==> src/rtl/fft_pkg.sv <==
// fft_pkg
//   Shared definitions for the 8-point streaming FFT (fft_3) and its output
//   reorder stage (fft_3_reorder). Both blocks take the bin-order definition
//   from here, so the FFT's output order and the reorder's address mapping
//   cannot drift apart.
//
//   FFT_CBW  log2 of the default frame length
//   FFT_N    default frame length
//   bitrev   reverses the low 'bits' bits of an index, upper result bits are 0
package fft_pkg;

  localparam int FFT_CBW = 3;
  localparam int FFT_N   = 1 << FFT_CBW;

  // Shift-based reversal avoids variable bit-select widths: each step moves
  // the current LSB of the source into the bottom of the result.
  function automatic logic [15:0] bitrev(input logic [15:0] idx, input int bits);
    logic [15:0] r;
    logic [15:0] v;
    r = '0;
    v = idx;
    for (int i = 0; i < 16; i++) begin
      if (i < bits) begin
        r = {r[14:0], v[0]};
        v = v >> 1;
      end
    end
    return r;
  endfunction

endpackage

==> src/rtl/fft_3_reorder_ram.sv <==
// fft_3_reorder_ram
//   Ping-pong frame buffer for the reorder stage: 2*N words of 2*DBW bits.
//   One write port and one read port whose data is registered (1 clk latency).
//   The upper address bit selects the bank; the owner guarantees that reads
//   and writes never target the same bank in the same clk.
//
//   clk    clock
//   we     write enable
//   waddr  write address {bank, index}
//   wdata  write data
//   re     read enable; rdata updates only when set
//   raddr  read address {bank, index}
//   rdata  registered read data
module fft_3_reorder_ram #(
  parameter int DW = 16,
  parameter int AW = 4
) (
  input  logic          clk,
  input  logic          we,
  input  logic [AW-1:0] waddr,
  input  logic [DW-1:0] wdata,
  input  logic          re,
  input  logic [AW-1:0] raddr,
  output logic [DW-1:0] rdata
);

  logic [DW-1:0] mem [2**AW];

  // No reset: contents are always written before they are read back.
  always_ff @(posedge clk) begin
    if (we) mem[waddr] <= wdata;
  end

  always_ff @(posedge clk) begin
    if (re) rdata <= mem[raddr];
  end

endmodule

==> src/rtl/fft_3_reorder.sv <==
// fft_3_reorder
//   Sits directly after the streaming FFT. The FFT emits one complex bin per
//   clk in bit-reversed order; each frame is written into one bank of a
//   ping-pong RAM at its natural-order position and, once complete, replayed
//   from that bank in natural order while the next frame fills the other bank.
//
//   clk         clock, posedge
//   rstx        async active-low reset
//   clear       sync clear back to the reset state (wins over start)
//   start       din is the first FFT output of a frame
//   din         {imag, real} FFT output, one per clk
//   dout        reordered bin, same packing, 0 when not valid
//   dout_valid  dout holds a bin
//   dout_first  dout holds bin 0 of a frame
//
//   Timing: start sampled at edge T -> bin 0 on dout after edge T+N+1.
//   Pipeline: read issue (ractive) -> RAM data reg -> dout reg.
module fft_3_reorder
  import fft_pkg::*;
#(
  parameter int DBW = 8,
  parameter int CBW = 3
) (
  input  logic           clk,
  input  logic           rstx,
  input  logic           clear,
  input  logic           start,
  input  logic [2*DBW-1:0] din,
  output logic [2*DBW-1:0] dout,
  output logic           dout_valid,
  output logic           dout_first
);

  localparam int N      = 1 << CBW;
  localparam int DW     = 2 * DBW;
  localparam int STAGES = 1;

  localparam logic [0:0] IDLE = 1'b0;
  localparam logic [0:0] RUN  = 1'b1;

  // write side
  logic [0:0]     state;
  logic [CBW-1:0] wcnt;
  logic [CBW-1:0] wsel;
  logic [CBW-1:0] widx;
  logic           wbank;
  logic           we;
  logic           frame_done;

  // read side
  logic [CBW-1:0] rcnt;
  logic           rbank;
  logic           ractive;

  // vld_pipe[0]/fst_pipe[0] align with RAM rdata, [STAGES] with dout
  logic [STAGES:0] vld_pipe;
  logic [STAGES:0] fst_pipe;
  logic [DW-1:0]   rdata;

  // A start in RUN restarts the frame at bin-order index 0, which also covers
  // the aligned case (wcnt==0) with no special handling.
  always_comb begin
    we         = 1'b0;
    frame_done = 1'b0;
    wsel       = start ? '0 : wcnt;
    widx       = CBW'(bitrev(16'(wsel), CBW));
    if (!clear) begin
      if (state == RUN) begin
        we         = 1'b1;
        frame_done = !start && (wcnt == CBW'(N - 1));
      end else if (start) begin
        we = 1'b1;
      end
    end
  end

  // Write side FSM: the bank flips with the last write of a frame so the
  // next frame's first sample (next clk) already lands in the other bank.
  always_ff @(posedge clk or negedge rstx) begin
    if (!rstx) begin
      state <= IDLE;
      wcnt  <= '0;
      wbank <= 1'b0;
    end else if (clear) begin
      state <= IDLE;
      wcnt  <= '0;
      wbank <= 1'b0;
    end else begin
      case (state)
        IDLE: begin
          if (start) begin
            state <= RUN;
            wcnt  <= CBW'(1);
          end
        end
        RUN: begin
          wcnt <= start ? CBW'(1) : wcnt + CBW'(1);
          if (frame_done) wbank <= ~wbank;
        end
        default: state <= IDLE;
      endcase
    end
  end

  // Read side: a completed frame (re)starts the readout even mid-readout,
  // which with back-to-back frames lands exactly after rcnt==N-1.
  always_ff @(posedge clk or negedge rstx) begin
    if (!rstx) begin
      rcnt    <= '0;
      rbank   <= 1'b0;
      ractive <= 1'b0;
    end else if (clear) begin
      rcnt    <= '0;
      rbank   <= 1'b0;
      ractive <= 1'b0;
    end else if (frame_done) begin
      rcnt    <= '0;
      rbank   <= wbank;
      ractive <= 1'b1;
    end else if (ractive) begin
      rcnt <= rcnt + CBW'(1);
      if (rcnt == CBW'(N - 1)) ractive <= 1'b0;
    end
  end

  fft_3_reorder_ram #(
    .DW (DW),
    .AW (CBW + 1)
  ) u_ram (
    .clk   (clk),
    .we    (we),
    .waddr ({wbank, widx}),
    .wdata (din),
    .re    (ractive),
    .raddr ({rbank, rcnt}),
    .rdata (rdata)
  );

  always_ff @(posedge clk or negedge rstx) begin
    if (!rstx) begin
      vld_pipe <= '0;
      fst_pipe <= '0;
      dout     <= '0;
    end else if (clear) begin
      vld_pipe <= '0;
      fst_pipe <= '0;
      dout     <= '0;
    end else begin
      vld_pipe <= {vld_pipe[STAGES-1:0], ractive};
      fst_pipe <= {fst_pipe[STAGES-1:0], ractive && (rcnt == '0)};
      // RAM data is unreset and stale between frames; keep dout clean.
      dout     <= vld_pipe[0] ? rdata : '0;
    end
  end

  assign dout_valid = vld_pipe[STAGES];
  assign dout_first = fst_pipe[STAGES];

endmodule
==> config.mk <==
export PLATFORM = asap7
export DESIGN_NAME = fft_3_reorder
export DESIGN_NICKNAME = d
export VERILOG_FILES = /design/src/rtl/fft_pkg.sv /design/src/rtl/fft_3_reorder_ram.sv /design/src/rtl/fft_3_reorder.sv
export SDC_FILE = /design/constraint.sdc
export NUM_CORES = 1
export LEC_CHECK = 0
export ABC_AREA = 1
export BUFFER_PORTS_ARGS = -buffer_cell BUFx3_ASAP7_75t_R
export CELL_PAD_IN_SITES_DETAIL_PLACEMENT = 1
export CELL_PAD_IN_SITES_GLOBAL_PLACEMENT = 1
export CORE_UTILIZATION = 50
export CORNER = BC
export CTS_BUF_LIST = BUFx16f_ASAP7_75t_R
export DETAILED_ROUTE_END_ITERATION = 6
export PLACE_DENSITY = 0.85
export SYNTH_ARGS = -nofsm -noshare
export SYNTH_HDL_FRONTEND = slang
export SYNTH_SLANG_ARGS = --single-unit
==> constraint.sdc <==
# times in ps, capacitances in fF
create_clock -name clk -period 220 [get_ports clk]
set_input_delay 22 -clock clk [delete_from_list [all_inputs] [get_ports clk]]
set_output_delay 22 -clock clk [all_outputs]
set_load 1 [all_outputs]
==> results of run 1 <==
==> area by class of cell <==
| cell class | count | area [µm²] | area share |
|---|---|---|---|
| multi-input cells | 1048 | 103.0 | 0.4491 |
| flip-flops and latches | 302 | 90.69 | 0.3953 |
| repair buffers | 136 | 12.96 | 0.05650 |
| inverters | 239 | 10.53 | 0.04589 |
| clock buffers | 17 | 5.453 | 0.02377 |
| well taps | 152 | 4.432 | 0.01932 |
| tie cells | 30 | 1.312 | 0.005720 |
| clock inverters | 12 | 1.006 | 0.004385 |
==> metrics by stage <==
stage                     worst slack (ps)  utilization
after global routing                 7.829       0.5406
after global placement               21.61       0.5187
after detailed placement             18.15       0.5187
final                                8.605       0.5406
after CTS                            19.70       0.5402
after floorplan                      33.52            -
==> cell usage in the layout, fill, tap and decap left out, types with 3 or more instances in the layout <==
| cell | instances |
|---|---|
| NOR2x1 | 249 |
| AND2x2 | 20 |
| NAND2x2 | 12 |
| BUFx3 | 69 |
| DFFASRHQNx1 | 30 |
| DFFHQNx1 | 272 |
| OA21x2 | 80 |
| AO21x2 | 7 |
| AND2x4 | 4 |
| OAI21x1 | 131 |
| AOI211x1 | 17 |
| BUFx2 | 39 |
| NAND2x1 | 194 |
| AOI21x1 | 112 |
| BUFx6f | 28 |
| TIEHIx1 | 30 |
| BUFx16f | 17 |
| INVx2 | 9 |
| AO21x1 | 206 |
| NOR2x2 | 3 |
| INVx1 | 238 |
==> kinds of logic after synthesis <==
logic type	Yosys count
flops	302
compound gates	555
xor+xnor	3
simple gates	490
buf+inv	360
other cells	1
==> cells in the mapped netlist (2+ instances only) <==
master       number
BUFx3            31
INVx2             4
BUFx4f            6
DFFASRHQNx1      30
NOR2x1          249
XOR2x2            2
NAND2x1         194
BUFx6f           17
AO21x2            7
AOI21x1         112
BUFx2            65
AND2x4            4
OAI21x1         131
AND2x2           20
DFFHQNx1        272
NAND2x2          12
AOI211x1         17
NOR2x2            3
AND3x1            2
AND4x2            2
AO21x1          206
OA21x2           80
INVx1           235
AND4x1            2
==> how the worst max path moves through the flow <==
stage | from | endpoint | slack, ps | depth (start not counted)
floorplan | wbank$_DFFE_PN0P_ | u_ram.mem[7][10]$_DFFE_PP_ | 34 | 7
finish | rcnt[0]$_DFFE_PN0P_ | u_ram.rdata[12]$_DFFE_PP_ | 9 | 6
detailed placement | rcnt[0]$_DFFE_PN0P_ | u_ram.rdata[1]$_DFFE_PP_ | 18 | 7
global placement | rcnt[0]$_DFFE_PN0P_ | u_ram.rdata[4]$_DFFE_PP_ | 22 | 7
CTS | wcnt[0]$_DFFE_PN0P_ | u_ram.mem[1][12]$_DFFE_PP_ | 20 | 7
global route | rcnt[0]$_DFFE_PN0P_ | u_ram.rdata[3]$_DFFE_PP_ | 8 | 7
==> layer usage <==
layer | GRT usage | wire, µm | vias to the layer above | part of all wire
M1 | - | - | 5464 | -
M2 | 0.2747 | 1840 | 8053 | 0.39
M3 | 0.2321 | 2310 | 702 | 0.49
M4 | 0.01726 | 452 | 43 | 0.097
M5 | 0.01391 | 63 | 0 | 0.013
M6 | 0 | 0 | 0 | 0
M7 | 0 | 0 | - | 0
==> state kept, by name, indices dropped and copies added (netlist names) <==
name and flops:
rcnt 3, u_ram.rdata 16, u_ram.mem 256, state 1, vld_pipe 2, rbank 1, dout 16, wbank 1
wcnt 3, fst_pipe 2, ractive 1
==> worst register-to-register path, stage delays in order, from the launching register on <==
cell         delay (ps)
DFFASRHQNx1          63
BUFx6f               28
OA21x2               70
OAI21x1              10
AOI21x1              11
NOR2x1               13
OAI21x1              10
==> power groups by stage <==
stage	logic [mW]	registers, mW	clock network (mW)
2_1_floorplan	0.366	2.28	0
3_3_place_gp	0.419	2.29	0
3_5_place_dp	0.426	2.29	0
4_1_cts	0.443	2.23	1.49
5_1_grt	0.469	2.23	1.55
6_report	0.442	2.22	1.48
==> timing repair <==
action,CTS,global route
hold buffers,37,2
setup buffers,0,0
endpoints found under the hold margin,132,3
==> results.ini, run 1 <==
[logic_synthesis]
yosys.area.top_type=DFFHQNx1
ys_seq_area_frac=0.4216
synth_comb_area_leader=compound AO/OA/AOI/OAI gates
syn_inst=1711
synth-simple-area-share=0.2049
synthAdderAreaFrac=0
synthTopCellsByArea=DFFHQNx1, NOR2x1, AO21x1
synth-compound-area-share=0.2718
synth.distinct_cells=32
netlist_area_um2=215.1
synth-seq-cells=302
yosysWarnings=1
syn_avg_cell_area_um2=0.1257
synth-async-reset-ratio=0.09934
synth_top_area_share=0.3687
synth_xor_area_frac=0.002237
ys.flop_type=DFFHQNx1

[drt]
drt_iter0_markers=294
drc=0
wl_per_cell_um=2.411
vias_per_cell=7.367
drt_wl_total_um=4667
vias=14260
firstDrtPassIters=3
ant_nets=0

[finish]
fillers=2943
drive_above_1_share=0.1670
fin_area_um2=229.4
area_growth_pct=6.642
finalNetCount=1794
fin_cells=1936
antenna_cells=0

[cts]
cts_tree=built
cts_sinks=302
cts_max_path_buffers=3
ctsResizeCount=0
htree_levels=1
cts_root_buf=BUFx16f
cts_buffers=17
clkLatencyLatePin_ps=58
clk_pin_slew_ps=15

[timing]
worst_slew_margin_rel=0.5955
skew_ps=6.782
finalSetupViolations=0
rsz0062_at_grt=false
worst_pin_slew_ps=129.5
whs_ps=2.535
hold_viol=0
max_freq_mhz=4730
fin_crit_ps=211.4
drv_slew=0
fin_crit_sh=0.9609
fin_setup_tns_ps=0

[die]
fp.dieH_um=22.74
boundaryPins=38
core_area_um2=424.4
die_w_um=22.74
start_util=0.5069
core.rowCount=76
die_area_um2=517.2

[grt]
grt_pass1_wl_um=7238
grt_max_degree=46
grt_pass1_vias=13260
overflow=0
grtUsageTotal=0.1109

[power]
p_leak_nw=149.7
combPwrFrac=0.107
seq_power_share=0.536
swShare=0.2624
power_frac_clock=0.357
p_switching_mw=1.088
power_mw=4.148
intPower_mw=3.059
p_per_area_nw_per_um2=18080
vdd_drop_max_uv=7709

[place]
io_buffers=37
routabilityCongestion=0.5657
dp.cells=1868
hpwl_um=3168
place_area_um2=220.1

[critical_path]
cp_common_cell=OAI21x1
worstSetupPathType=register to register
r2r-end=u_ram.rdata[12]$_DFFE_PP_
critPathBufInv=1
timing.reg2reg.worst_path_depth=6
end_kind=register
critical_path_arrival_ps=260
worstPathMaxFanout=45
critPathSlowestCell=DFFASRHQNx1
cpLargestDelayFamily=flip-flops
crit_chain=BUFx6f, OA21x2, OAI21x1, AOI21x1, NOR2x1, OAI21x1
critPathMaxStageDelay_ps=63
startpoint_type=register
r2r_start=rcnt[0]$_DFFE_PN0P_
cp_data_required_time_ps=269
ff2ff_setup_slack_ps=9

[flow_run]
cap_violations=0

[run_status]
status=finished clean

[worst_hold_path]
hold_class=primary input to asynchronous set/reset pin

Note: power is estimated with default switching activity, not from simulation.
==> run 2, diff against run 1 <==
--- a/config.mk
+++ b/config.mk
@@ -5,15 +5,15 @@
 export SDC_FILE = /design/constraint.sdc
 export NUM_CORES = 1
 export LEC_CHECK = 0
-export ABC_AREA = 1
 export BUFFER_PORTS_ARGS = -buffer_cell BUFx3_ASAP7_75t_R
 export CELL_PAD_IN_SITES_DETAIL_PLACEMENT = 1
 export CELL_PAD_IN_SITES_GLOBAL_PLACEMENT = 1
-export CORE_UTILIZATION = 50
+export CORE_UTILIZATION = 51
 export CORNER = BC
 export CTS_BUF_LIST = BUFx16f_ASAP7_75t_R
 export DETAILED_ROUTE_END_ITERATION = 6
-export PLACE_DENSITY = 0.85
+export PLACE_DENSITY_LB_ADDON = 0.05
+export SLEW_MARGIN = 20
 export SYNTH_ARGS = -nofsm -noshare
 export SYNTH_HDL_FRONTEND = slang
 export SYNTH_SLANG_ARGS = --single-unit
==> results.ini, run 2 <==
[cts]
clkLatencyLatePin_ps=59  ; about the same
cts_root_buf=BUFx16f
cts_tree=built
cts_sinks=302  ; unchanged
cts_buffers=18  ; +1
clk_pin_slew_ps=18  ; +3 ps
htree_levels=1  ; unchanged
cts_max_path_buffers=3  ; unchanged

[logic_synthesis]
yosysWarnings=1  ; unchanged
synthTopCellsByCount=NAND2x1, DFFHQNx1, OA21x2, OA211x2, INVx1
synth-async-reset-ratio=0.09934  ; unchanged
syn_avg_cell_area_um2=0.1356  ; +7.9%
yosysMostFrequentCell=NAND2x1
synth-seq-cells=302  ; unchanged
syn_inst=1473  ; -14%
netlist_area_um2=199.7  ; -7.2%
synthTopCellsByArea=DFFHQNx1, NAND2x1, OA21x2
ys.flop_type=DFFHQNx1
synth_top_area_share=0.3971  ; +0.02839
ys_seq_area_frac=0.4540  ; +0.03246
synth.distinct_cells=30  ; -6.3%
yosys.area.top_type=DFFHQNx1

[die]
start_util=0.5128  ; +0.005858
fp.dieH_um=21.79  ; -4.2%
boundaryPins=38  ; unchanged
core_area_um2=389.5  ; -8.2%
die_area_um2=474.8  ; -8.2%
core.rowCount=73  ; -3.9%
die_w_um=21.79  ; -4.2%

[finish]
area_growth_pct=7.088
final_cell_mix=NAND2x1, DFFHQNx1, OA21x2, OA211x2, INVx1
largest_reg_flops=256  ; unchanged
antenna_cells=0  ; unchanged
drive_above_1_share=0.4027  ; +0.2357
largestRegisters=u_ram.mem x256, dout x16, u_ram.rdata x16
fin_area_um2=213.9  ; -6.8%
fin_cells=1703  ; -12%
finalNetCount=1565  ; -13%
regMostFlops=u_ram.mem
layout_commonest_cell=NAND2x1

[drt]
firstDrtPassIters=3  ; unchanged
drc=0  ; unchanged
drt_wl_total_um=4326  ; -7.3%
wl_per_cell_um=2.540  ; +5.4%
drt_iter0_markers=304  ; +3.4%
ant_nets=0  ; unchanged
vias_per_cell=7.585  ; +3.0%
vias=12920  ; -9.4%

[power]
p_per_area_nw_per_um2=20450  ; +13%
vdd_drop_max_uv=7829  ; +1.6%
p_leak_nw=147.6  ; -1.4%
power_mw=4.375  ; +5.5%

[timing]
worst_pin_slew_ps=102.0  ; -27.48 ps
hold_viol=0  ; unchanged
fin_crit_ps=220.1  ; +8.698 ps
fin_crit_sh=1.000  ; +0.03954
worst_slew_margin_rel=0.6813  ; +0.08588
rsz0062_at_grt=false
skew_ps=6.555  ; -0.2269 ps
max_freq_mhz=4544  ; -4.0%
finalSetupViolations=1  ; +1
drv_slew=0  ; unchanged
fin_setup_tns_ps=-0.09323  ; -0.09323 ps
worst_slack_ps=-0.09323  ; -8.698 ps

[critical_path]
end_kind=register
worstPathMaxFanout=27  ; -40%
cp_data_required_time_ps=272  ; +3 ps
worstSetupPathType=register to register
startpoint_type=register
critical_path_arrival_ps=272  ; +12 ps

[run_status]
violations=setup timing
status=complete, but fails checks

[grt]
grtUsageTotal=0.1088  ; -0.002097
grt_max_degree=38  ; -17%
grt_pass1_wl_um=6601  ; -8.8%
grt_pass1_vias=11590  ; -13%
overflow=0  ; unchanged

[worst_hold_path]
hold_class=primary input to asynchronous set/reset pin

[place]
hpwl_um=2919  ; -7.9%
place_area_um2=204.1  ; -7.3%
io_buffers=37  ; unchanged
dp.cells=1637  ; -12%
routabilityCongestion=0.5705  ; +0.85%

[flow_run]
cap_violations=0  ; unchanged

run 2: report_power, final:
part           internal [mW]  leakage, nW  switching, mW  total (mW)
Sequential              2.18         39.0          0.120        2.30
Clock                  0.815         6.81          0.774        1.59
Combinational          0.300          102          0.189       0.489
run 2: through the flow:
stage / hold WS (ps) / utilization / setup slack (ps)
CTS: 0.2738 / 0.5482 / 4.402
global route: 2.431 / 0.5491 / 1.093
detailed placement: 31.84 / 0.5240 / 0.4308
global placement: 31.80 / 0.5240 / 3.304
finish: 2.592 / 0.5491 / -0.09323
floorplan: 5.097 / - / 20.81
run 2: kinds of logic (layout without fill, tap and decap cells):
group | Yosys count | count (layout) | synth area share
simple gates | 488 | 488 | 0.2193
compound gates | 426 | 426 | 0.2320
flops | 302 | 302 | 0.4540
buf+inv | 252 | 307 | 0.09124
xor+xnor | 4 | 4 | 0.003212
other cells | 1 | 30 | 0.0002190
run 2: per-layer routing:
metal / routed length [µm] / share of wire / global-route usage / vias to the layer above
M2: 1986 / 0.46 / 0.2939 / 7452
M7: 0 / 0 / 0 / -
M1: - / - / - / 4973
M4: 284 / 0.066 / 0.01698 / 32
M3: 1999 / 0.46 / 0.2084 / 460
M6: 0 / 0 / 0 / 0
M5: 55 / 0.013 / 0.01174 / 0
run 2: cell type report:
| cell class | count | area [µm²] |
|---|---|---|
| Fill cell | 2625 | 175.6 |
| Multi-Input combinational cell | 918 | 90.79 |
| Sequential cell | 302 | 90.69 |
| Timing Repair Buffer | 148 | 14.04 |
| Clock buffer | 19 | 6.094 |
| Inverter | 127 | 5.628 |
| Tap cell | 146 | 4.257 |
| Tie cell | 30 | 1.312 |
| Clock inverter | 13 | 1.094 |
run 2: worst max-delay path, stage by stage, from the launching register on:
cell	delay (ps)
DFFASRHQNx1	57
INVx4	18
BUFx4f	25
OA211x2	29
AOI211x1	8
OR4x1	34
OA211x2	29
run 2: what timing repair did:
item | 4_1_cts | 5_1_grt
endpoints found under the hold margin | 293 | 0
gates resized for setup | 0 | 2
hold buffers | 31 | 0
setup buffers | 0 | 3
setup endpoints to repair | 0 | 6
run 2: path summary, 6_finish.rpt:
check | startpoint | cells after the start | to | slack (ps)
worst min-delay path | rstx | 3 | wcnt[2]$_DFFE_PN0P_ | 3
max in group asynchronous | rstx | 3 | dout[7]$_DFF_PN0_ | 192
worst min register to register | fst_pipe[0]$_DFF_PN0_ | 1 | fst_pipe[1]$_DFF_PN0_ | 32
worst max-delay path | rcnt[0]$_DFFE_PN0P_ | 6 | u_ram.rdata[14]$_DFFE_PP_ | -0.09
worst max register to register | rcnt[0]$_DFFE_PN0P_ | 6 | u_ram.rdata[14]$_DFFE_PP_ | -0.09
min in group clk | start | 4 | state$_DFF_PN0_ | 4
==> run 3, diff against run 2 <==
--- a/config.mk
+++ b/config.mk
@@ -5,7 +5,7 @@
 export SDC_FILE = /design/constraint.sdc
 export NUM_CORES = 1
 export LEC_CHECK = 0
-export BUFFER_PORTS_ARGS = -buffer_cell BUFx3_ASAP7_75t_R
+export BUFFER_PORTS_ARGS = -buffer_cell BUFx2_ASAP7_75t_R
 export CELL_PAD_IN_SITES_DETAIL_PLACEMENT = 1
 export CELL_PAD_IN_SITES_GLOBAL_PLACEMENT = 1
 export CORE_UTILIZATION = 51
==> results.ini, run 3 (same netlist as run 2, synthesis figures left out) <==
[run_status]
status=finished clean

[drt]
firstDrtPassIters=4  ; +1
drt_iter0_markers=233  ; -23%
drc=0  ; unchanged
vias=12970  ; +0.39%
ant_nets=0  ; unchanged
wl_per_cell_um=2.554  ; +0.56%
drt_wl_total_um=4322  ; about the same
vias_per_cell=7.664  ; +1.0%

[cts]
cts_max_path_buffers=3  ; unchanged
cts_root_buf=BUFx16f
clkLatencyLatePin_ps=58  ; about the same
htree_levels=1  ; unchanged
cts_buffers=18  ; unchanged
cts_sinks=302  ; unchanged
cts_tree=built
clk_pin_slew_ps=15  ; -3 ps

[critical_path]
worstPathMaxFanout=28  ; +3.7%
cp_data_required_time_ps=273  ; +2 ps
ff2ff_setup_slack_ps=3  ; +3 ps
worstSetupPathType=register to register
r2r_start=rcnt[0]$_DFFE_PN0P_
critical_path.startpoint=rcnt[0]$_DFFE_PN0P_
end_kind=register
startpoint_type=register
critical_path_arrival_ps=271  ; about the same

[power]
vdd_drop_max_uv=6996  ; -11%
p_leak_nw=146.1  ; -1.0%
p_per_area_nw_per_um2=20520  ; +0.35%

[finish]
regMostFlops=u_ram.mem
layout_commonest_cell=NAND2x1
fillers=2593  ; -1.2%
drive_above_1_share=0.3965  ; -0.006190
area_growth_pct=6.423
largestRegisters=u_ram.mem x256, dout x16, u_ram.rdata x16
largest_reg_flops=256  ; unchanged
fin_area_um2=212.6  ; -0.62%
final_core_util=0.5457  ; -0.003405
finalNetCount=1554  ; -0.70%
final_cell_mix=NAND2x1, DFFHQNx1, OA21x2, INVx1, OA211x2
antenna_cells=0  ; unchanged

[place]
io_buffers=37  ; unchanged
place_area_um2=203.3  ; -0.41%
hpwl_um=2960  ; +1.4%
routabilityCongestion=0.5748  ; +0.75%

[timing]
worst_slew_margin_rel=0.6784  ; -0.002948
fin_crit_ps=217.2  ; -2.848 ps
hold_viol=0  ; unchanged
drv_slew=0  ; unchanged
worst_pin_slew_ps=102.9  ; +0.9435 ps
fin_setup_tns_ps=0  ; +0.09323 ps
finalSetupViolations=0  ; -1
fin_crit_sh=0.9875  ; -0.01295
max_freq_mhz=4603  ; +1.3%
skew_ps=6.949  ; +0.3935 ps

[flow_run]
cap_violations=0  ; unchanged

[die]
core_area_um2=389.5  ; unchanged
boundaryPins=38  ; unchanged
die_w_um=21.79  ; unchanged
start_util=0.5128  ; unchanged
die_area_um2=474.8  ; unchanged
fp.dieH_um=21.79  ; unchanged
core.rowCount=73  ; unchanged

[grt]
grt_max_degree=38  ; unchanged
overflow=0  ; unchanged
grtUsageTotal=0.1079  ; -0.0009731
grt_pass1_wl_um=6568  ; -0.50%
grt_pass1_vias=11710  ; +0.98%

[worst_hold_path]
hold_start=din[4]
hold_class=primary input to register

run 3: critical path: stages, from the launching register on:
cell and delay, ps:
DFFASRHQNx1 43, BUFx6f 17, BUFx3 13, BUFx6f 17
OR2x2 21, OA211x2 19, AOI211x1 9, OR4x1 32
OA211x2 29
run 3: worst paths after layout:
path                            cells past startpoint                   endpoint
worst max-delay path                                8  u_ram.rdata[13]$_DFFE_PP_
worst min-delay path                                2  u_ram.mem[4][4]$_DFFE_PP_
worst max register to register                      8  u_ram.rdata[13]$_DFFE_PP_
worst min register to register                      1      fst_pipe[1]$_DFF_PN0_
max in group asynchronous                           4         dout[13]$_DFF_PN0_
min in group asynchronous                           4          dout[0]$_DFF_PN0_
run 3: layer usage:
metal / track usage / up-vias / wire length (µm)
M3: 0.2028 / 526 / 1943
M7: 0 / - / 0
M5: 0.01368 / 0 / 63
M6: 0 / 0 / 0
M2: 0.2967 / 7442 / 2018
M4: 0.01357 / 48 / 296
M1: - / 4951 / -
run 3: timing repair:
action | CTS | global route
hold buffers | 17 | 0
setup buffers | 0 | 8
endpoints found under the hold margin | 100 | 0
setup endpoints to repair | 0 | 10
resized for setup | 0 | 1
run 3: report_power, final:
group	switching, mW	total, mW	leakage, nW	internal, mW
registers	0.123	2.30	39.0	2.18
logic	0.187	0.480	100	0.293
clock network	0.770	1.58	6.74	0.813
total	1.08	4.36	146	3.28
run 3: through the flow:
stage                     hold slack (ps)  setup slack, ps  cells  power, mW
after floorplan                     5.097            20.81   1502      2.763
after global placement              33.16           -4.151   1633      2.829
after detailed placement            33.08           -5.642   1633      2.833
after CTS                          0.5469           0.2016   1682      4.380
after global routing                1.788          -0.1415   1692      4.460
final                               2.449            2.755   1692      4.363
run 3: final cells by class:
cell class | count | area (µm²) | area share
Clock buffer | 19 | 6.094 | 0.02867
Clock inverter | 13 | 1.050 | 0.004938
Inverter | 127 | 5.628 | 0.02647
Multi-Input combinational cell | 918 | 90.79 | 0.4271
Sequential cell | 302 | 90.69 | 0.4266
Tap cell | 146 | 4.257 | 0.02003
Tie cell | 30 | 1.312 | 0.006173
Timing Repair Buffer | 136 | 12.70 | 0.05974
Timing Repair inverter | 1 | 0.05832 | 0.0002743
